### src/rtl/dino_jump_phys.sv
// rtl/dino_jump_phys.sv - dino vertical jump physics, tick divider and obstacle collision detector
module dino_jump_phys #(
    parameter int TICK_DIV = 500000,
    parameter int HW       = 8,
    parameter int XW       = 10,
    parameter int V0       = 8,
    parameter int DINO_X   = 32,
    parameter int DINO_W   = 16,
    parameter int OBST_W   = 12,
    parameter int OBST_H   = 20
) (
    input  logic          clk,
    input  logic          rst_n,
    input  logic          jump,
    input  logic [XW-1:0] obst_x,
    input  logic          obst_valid,
    output logic [HW-1:0] dino_y,
    output logic          airborne,
    output logic          crash,
    output logic          tick
);

    localparam int CW = (TICK_DIV > 2) ? $clog2(TICK_DIV) : 1;

    localparam logic [XW:0] DINO_RIGHT = (XW+1)'(DINO_X + DINO_W);
    localparam logic [XW:0] DINO_LEFT  = (XW+1)'(DINO_X);
    localparam logic [XW:0] OBST_WIDTH = (XW+1)'(OBST_W);
    localparam logic [HW:0] OBST_TOP   = (HW+1)'(OBST_H);

    typedef enum logic [1:0] {
        DEAD = 2'd0,
        IDLE = 2'd1,
        RISE = 2'd2,
        FALL = 2'd3
    } state_t;

    state_t        state, state_nx;
    logic [CW-1:0] cnt;
    logic [HW-1:0] v, v_nx, y_nx;
    logic          jump_q, jump_rise, hit, crash_nx;
    logic [XW:0]   ox;
    logic [HW:0]   rise_sum, fall_step;

    assign tick      = (cnt == CW'(TICK_DIV - 1));
    assign jump_rise = jump & ~jump_q;
    assign airborne  = (state == RISE) || (state == FALL);

    // Widened by one bit so obst_x + OBST_W cannot wrap near the right edge
    assign ox  = {1'b0, obst_x};
    assign hit = obst_valid && (ox < DINO_RIGHT) && ((ox + OBST_WIDTH) > DINO_LEFT)
                 && ({1'b0, dino_y} < OBST_TOP);

    assign rise_sum  = {1'b0, dino_y} + {1'b0, v};
    assign fall_step = {1'b0, v} + (HW+1)'(1);

    always_comb begin
        state_nx = state;
        y_nx     = dino_y;
        v_nx     = v;
        crash_nx = 1'b0;
        case (state)
            DEAD: begin
                if (jump_rise) begin
                    y_nx     = '0;
                    v_nx     = HW'(V0);
                    state_nx = RISE;
                end
            end
            IDLE: begin
                if (hit) begin
                    crash_nx = 1'b1;
                    state_nx = DEAD;
                end else if (jump_rise) begin
                    v_nx     = HW'(V0);
                    state_nx = RISE;
                end
            end
            RISE: begin
                if (hit) begin
                    crash_nx = 1'b1;
                    state_nx = DEAD;
                end else if (tick) begin
                    y_nx = rise_sum[HW] ? '1 : rise_sum[HW-1:0];
                    if (v == HW'(1)) begin
                        v_nx     = '0;
                        state_nx = FALL;
                    end else begin
                        v_nx = v - HW'(1);
                    end
                end
            end
            FALL: begin
                if (hit) begin
                    crash_nx = 1'b1;
                    state_nx = DEAD;
                end else if (tick) begin
                    v_nx = v + HW'(1);
                    if ({1'b0, dino_y} <= fall_step) begin
                        y_nx     = '0;
                        state_nx = IDLE;
                    end else begin
                        y_nx = dino_y - fall_step[HW-1:0];
                    end
                end
            end
            default: state_nx = DEAD;
        endcase
    end

    always_ff @(posedge clk) begin
        // jump_q follows jump even in reset so a level held across reset is not a new event
        jump_q <= jump;
        if (!rst_n) begin
            state  <= DEAD;
            dino_y <= '0;
            v      <= '0;
            crash  <= 1'b0;
            cnt    <= '0;
        end else begin
            state  <= state_nx;
            dino_y <= y_nx;
            v      <= v_nx;
            crash  <= crash_nx;
            cnt    <= tick ? '0 : cnt + CW'(1);
        end
    end

endmodule

### config.mk
export PLATFORM = ihp-sg13g2
export DESIGN_NAME = dino_jump_phys
export DESIGN_NICKNAME = d
export VERILOG_FILES = /design/src/rtl/dino_jump_phys.sv
export SDC_FILE = /design/constraint.sdc
export NUM_CORES = 1
export LEC_CHECK = 0
export ABC_CLOCK_PERIOD_IN_PS = 3190
export BUFFER_PORTS_ARGS = -buffer_cell sg13g2_buf_2
export CORE_UTILIZATION = 55
export CTS_CLUSTER_DIAMETER = 80
export DETAILED_ROUTE_END_ITERATION = 6
export GPL_TIMING_DRIVEN = 1
export PLACE_DENSITY = 0.76
export SETUP_SLACK_MARGIN = 0.2
export SLEW_MARGIN = 20
export SYNTH_ARGS = -nofsm -noshare
export SYNTH_HDL_FRONTEND = slang
export SYNTH_SLANG_ARGS = --single-unit
### constraint.sdc
create_clock -name clk -period 3.19 [get_ports clk]
set_input_delay 0.319 -clock clk [delete_from_list [all_inputs] [get_ports clk]]
set_output_delay 0.319 -clock clk [all_outputs]
set_load 0.01 [all_outputs]
### Word-level counts from Yosys, hierarchy flattened

Cells that the tools add are included.

* register bits: 39
* latch bits: 0
* bits in read-only memories: 0
* bits in writable memories: 0
* memories kept: 0
* output and inout port bits: 11

* $lt $le $gt $ge: 4
* reduce and logical (&&, ||, !) cells: 12
* bitwise logic cells: 3
* divide/modulo/power cells: 0
* equality and inequality tests: 15
* muxes and demuxes: 26
* multipliers: 0
* add/sub/neg operators: 7
* shift-type cells: 0

Operators with widths (count)
* 8-bit two-way mux: 14
* 8-bit case mux with 4 select lines: 1
* 8-bit case mux with 3 select lines: 1
* 19-bit by 1-bit adder with 19-bit output, second input constant: 1
* 19-bit equality test, second input constant: 1
* 2-bit two-way mux: 8
* 2-bit inequality test, second input constant: 6
* 10-bit by 4-bit adder with 11-bit output, second input constant: 1
* 11-bit by 6-bit greater-than comparator with 1-bit output, second input constant: 1
* 10-bit by 6-bit less-than comparator with 1-bit output, second input constant: 1
* 8-bit by 1-bit adder with 9-bit output, second input constant: 1
* 8-bit by 8-bit adder with 9-bit output: 1
* 8-bit by 9-bit less-or-equal comparator with 1-bit output: 1
* 8-bit by 1-bit adder with 8-bit output, second input constant: 1
* 8-bit by 1-bit equality test with 1-bit output, second input constant: 1
* 8-bit by 5-bit less-than comparator with 1-bit output, second input constant: 1
* 2-bit case mux with 4 select lines: 1
* 8-bit by 1-bit subtractor with 8-bit output, second input constant: 1
* 8-bit subtractor: 1
* 3-bit by 2-bit inequality test with 1-bit output, second input constant: 2
* 3-bit inequality test, second input constant: 2
* 6-bit AND reduction: 1
* 5-bit AND reduction: 1
* 2-bit equality test, second input constant: 2
* other kinds (12): 15

### Longest topological paths before layout

* depth in word-level cells: 6
* gate-level depth with buffers: 13

### Worst setup path after synthesis

No wires, ideal clock.

* path type: flip-flop to flip-flop
* start point: register v[0]
* end point: register dino_y[6]
* buffers on the path: 4
* data required time: 3.052 ns
* cell stages (with the launch flop): 13
* period minus slack after synthesis: 1.684 ns
* data arrival time: 1.546 ns
* setup slack: 1.506 ns
* cells stage by stage: dfrbpq_1 > and4_1 > buf_8 > and2_1 > buf_8 > and2_1 > buf_2 > a221oi_1 > a221oi_1 > and2_1 > buf_2 > nand4_1 > a221oi_1

* cells in the longest elaborated chain, start to end: 6
* elaborated cells between the ends (all ways): 11
* classes of those cells: add/sub: 3; order compare: 1; mux: 7

Ends and longest elaborated chain
* start, declared: line 39 `logic [HW-1:0] v, v_nx, y_nx;`
* start signal, assigned: line 122 `v <= v_nx;`
* 8-bit by 1-bit adder with 9-bit output: line 54 `assign fall_step = {1'b0, v} + (HW+1)'(1);`
* 8-bit subtractor / 8-bit by 9-bit less-or-equal comparator with 1-bit output (equally long branches): line 102, 98
* 8-bit two-way mux: line 98 `if ({1'b0, dino_y} <= fall_step) begin`
* 8-bit two-way mux: line 96 `end else if (tick) begin`
* 8-bit two-way mux: line 93 `if (hit) begin`
* 8-bit case mux with 3 select lines *: line 61 `case (state)`
* end signal, assigned: line 121 `dino_y <= y_nx;`
* end, declared: line 17 `output logic [HW-1:0] dino_y,`

Mark *: on every way between the ends. The rest lies on a longest branch, timed or not. The select of a mux whose other input is x is not followed.
A chain may end at the register's enable or synchronous reset.

### Final worst setup path

* start point: register v[2]
* end point: register dino_y[1]

* cells in the longest elaborated chain, start to end: 6
* elaborated cells between the ends (all ways): 10
* classes of those cells: add/sub: 2; order compare: 1; mux: 7

Ends and longest elaborated chain (line)
* 8-bit by 1-bit adder with 9-bit output: 54
* 8-bit by 9-bit less-or-equal comparator with 1-bit output: 98
* 8-bit two-way mux: 98
* 8-bit two-way mux: 96
* 8-bit two-way mux: 93
* 8-bit case mux with 3 select lines *: 61

Marks and branches as above.

==> run_results.csv <==
group,metric,value,unit
global_routing,grt_usage,8.751,%
critical_path,reg2reg_slack,1.0,ns
final_layout,fillers,612,
clock_network,htreeDepth,3,
global_routing,grt_pass1_vias,3204,
final_layout,layout-drive-gt1-share,7.087,%
sta,fanout_violations,0,
clock_network,postCtsSetupRepairBufs,0,
pwr,comb_power_share,8.3,%
clock_network,cts_root_buffer,"buf_4",
drt,ant_nets,0,
placed_design,io_buffers,24,
pwr,fin_total_pwr,975.8,µW
clock_network,cts_made_buffers,9,
synthesis,yosysWarnings,1,
pwr,ir_drop,0.001162,V
clock_network,cts_tree,"done",
die,tap_cells,0,
global_routing,grt_pass1_wl,19660,µm
synthesis,synth_seq_cells,39,
die,start_util,56.50,%
status,status,"complete, no violations",
placed_design,gp_congestion,0.5224,
sta,tns,0,ns
synthesis,synthFlopType,"dfrbpq_1",
synthesis,syn_area,5978,µm²
pwr,p_leak,0.2807,µW
placed_design,pre_cts_slack,1.022,ns
job,maxCapViolCount,0,
synthesis,ys_types,34,
global_routing,grt_antenna_before_repair,0,
die,die_y,139.3,µm
pwr,seqPwrFrac,69.0,%
final_layout,final_cell_mix,"49 x nor2_1, 39 x dfrbpq_1, 39 x tiehi, 36 x nand2_1, 35 x a21oi_1",
critical_path,reg2reg_depth,10,
critical_path,reg2reg_to,"dino_y[1]$_SDFFE_PN0P_",
sta,hold_violations,0,
final_layout,final_nets,523,
sta,worst_slew_margin_rel,86.49,%
placed_design,hpwlAfterDp,9374,µm
global_routing,overflow,0,
clock_network,cts-resized-gates,0,
synthesis,avgSynthCellArea,13.40,µm²
die,coreArea,10580,µm²
drt,wl_per_cell,23.52,µm
critical_path,cp.required,3.27,ns
sta,fmax,455.8,MHz
final_layout,final_common_cell,"nor2_1",
pwr,p_int,803.1,µW
final_layout,area_delta_synth_final,6.677,%
sta,maxSlewViolCount,0,
critical_path,crit_path_start,"v[2]$_SDFFE_PN0P_",
critical_path,critical_path.endpoint,"dino_y[1]$_SDFFE_PN0P_",
drt,route.detailed.drc,0,
pwr,switching_share,17.66,%
critical_path,r2r_start,"v[2]$_SDFFE_PN0P_",
die,rows,27,
clock_network,cts.sinks,39,
synthesis,syn_inst,446,
pwr,clkPwrFrac,22.7,%
pwr,p_per_area,153.0,nW/µm²
sta,fin_skew,0.005340,ns
clock_network,ctsLongestPathBuffers,2,
sta,rsz0062_at_grt,"no",
drt,vias,3268,
critical_path,crit_fanout,8,
critical_path,start_kind,"flop",
clock_network,cts_hold_buffers,0,
die,ios,25,
final_layout,diodes,0,
drt,avgViaCountPerCell,6.433,
synthesis,ys_seq_area_share,31.96,%
sta,post-route-min-period,2.194,ns
sta,timing.final.crit_share,68.78,%
drt,wl,11950,µm
global_routing,grt_max_degree,9,
die,die_w,139.3,µm
die,die-area,19390,µm²
sta,worstMarginPinSlew,0.3387,ns
pwr,switching_power,172.4,µW
critical_path,crit_type,"flop to flop",
drt,drtIter0Drc,276,
clock_network,clk_latency,0.23,ns
drt,dr.pass1.iters,5,
sta,final.setup.worst_slack,0.9959,ns
worst_hold_path,min_path_type,"input port to flop",
critical_path,crit_arrival,2.28,ns
sta,setup_violations,0,
critical_path,endpoint_kind,"flop",
clock_network,clkTransAtPathRegs,0.04,ns
[worst min-delay path by stage]
stage | from | to | slack, ns | depth (start not counted)
after floorplan | cnt[0]$_SDFF_PP0_ | cnt[0]$_SDFF_PP0_ | 0.28 | 1
after global placement | cnt[4]$_SDFF_PP0_ | cnt[4]$_SDFF_PP0_ | 0.31 | 2
after detailed placement | cnt[4]$_SDFF_PP0_ | cnt[4]$_SDFF_PP0_ | 0.31 | 2
after CTS | jump | jump_q$_DFF_P_ | 0.17 | 1
after global routing | jump | jump_q$_DFF_P_ | 0.16 | 1
final | jump | jump_q$_DFF_P_ | 0.18 | 1
[power groups by stage]
stage / registers (µW) / clock network, µW / logic [µW]
CTS: 673 / 229 / 79.0
finish: 673 / 222 / 81.0
global route: 673 / 248 / 89.5
detailed placement: 682 / 0 / 78.7
floorplan: 680 / 0 / 58.6
global placement: 681 / 0 / 77.3
[cell usage after synthesis, types with 2 or more instances]
| cell | instances | share of area, % |
|---|---|---|
| nor2b_1 | 9 | 1.4 |
| nand2_1 | 36 | 4.4 |
| buf_8 | 5 | 2.0 |
| a21o_1 | 9 | 1.9 |
| or4_1 | 3 | 0.73 |
| o21ai_1 | 29 | 4.4 |
| buf_4 | 2 | 0.49 |
| mux2_1 | 2 | 0.61 |
| and3_1 | 9 | 1.9 |
| nor2_1 | 49 | 5.9 |
| a22oi_1 | 6 | 1.1 |
| xor2_1 | 11 | 2.7 |
| inv_1 | 19 | 1.7 |
| nor3_1 | 14 | 2.1 |
| and4_1 | 6 | 1.5 |
| xnor2_1 | 28 | 6.8 |
| nand4_1 | 14 | 2.5 |
| nand3_1 | 20 | 3.0 |
| nand2b_1 | 10 | 1.5 |
| a21oi_1 | 35 | 5.3 |
| and2_1 | 15 | 2.3 |
| or3_1 | 2 | 0.42 |
| or2_1 | 10 | 1.5 |
| buf_1 | 19 | 2.3 |
| nand3b_1 | 6 | 1.3 |
| dfrbpq_1 | 39 | 32 |
| nor4_1 | 6 | 1.1 |
| a221oi_1 | 15 | 3.6 |
| buf_2 | 13 | 2.0 |
[cell families (layout without fill, tap and decap cells)]
| family | after synthesis | in the layout | share of synthesized area [%] |
|---|---|---|---|
| AND/OR/NAND/NOR | 212 | 212 | 32.26 |
| AO/OA/AOI/OAI | 94 | 94 | 16.35 |
| buffers and inverters | 59 | 83 | 9.226 |
| XOR/XNOR | 39 | 39 | 9.469 |
| flip-flops | 39 | 39 | 31.96 |
| multiplexers | 2 | 2 | 0.6070 |
| other | 1 | 39 | 0.1214 |
[per-stage QoR]
| step | hold WS [ns] | std cells | instance area [µm²] | util, % |
|---|---|---|---|---|
| after global placement | 0.3092 | 498 | 6242 | 58.98 |
| after detailed placement | 0.3107 | 498 | 6242 | 58.98 |
| after floorplan | 0.2809 | 484 | 6254 | - |
| after CTS | 0.1698 | 508 | 6378 | 60.27 |
| after global routing | 0.1569 | 508 | 6378 | 60.27 |
| final | 0.1830 | 508 | 6378 | 60.27 |
[state kept, by name, summed over array words and instances, names as in the netlist]
signal	flops
state	2
jump_q	1
dino_y	8
v	8
cnt	19
crash	1
[critical path, cell delays in order, from the launching register on]
cell and delay, ns:
dfrbpq_1 0.26, buf_1 0.21, nand2_1 0.13, a221oi_1 0.27, o21ai_1 0.22, a221oi_1 0.21
or4_1 0.13, nand3_1 0.29, a21oi_1 0.13, nor2_1 0.06, a221oi_1 0.15
[layer usage]
layer   vias up  global-route usage, %  wire (µm)
Metal1     1647                      -          -
Metal2     1459                  22.48       5999
Metal3      160                  13.42       5114
Metal4        2                 0.2653        824
Metal5        -                      0          9
[cell type report]
cell class	count	area [µm²]	area share, %
sequential	39	1911	29.96
tie	39	283.0	4.438
clock buffer	9	130.6	2.048
clock inverter	1	5.443	0.08535
multi-input combinational	347	3509	55.02
inverter	19	103.4	1.622
timing repair buffer	54	435.5	6.828
Note: power is estimated with default switching activity, not from simulation.
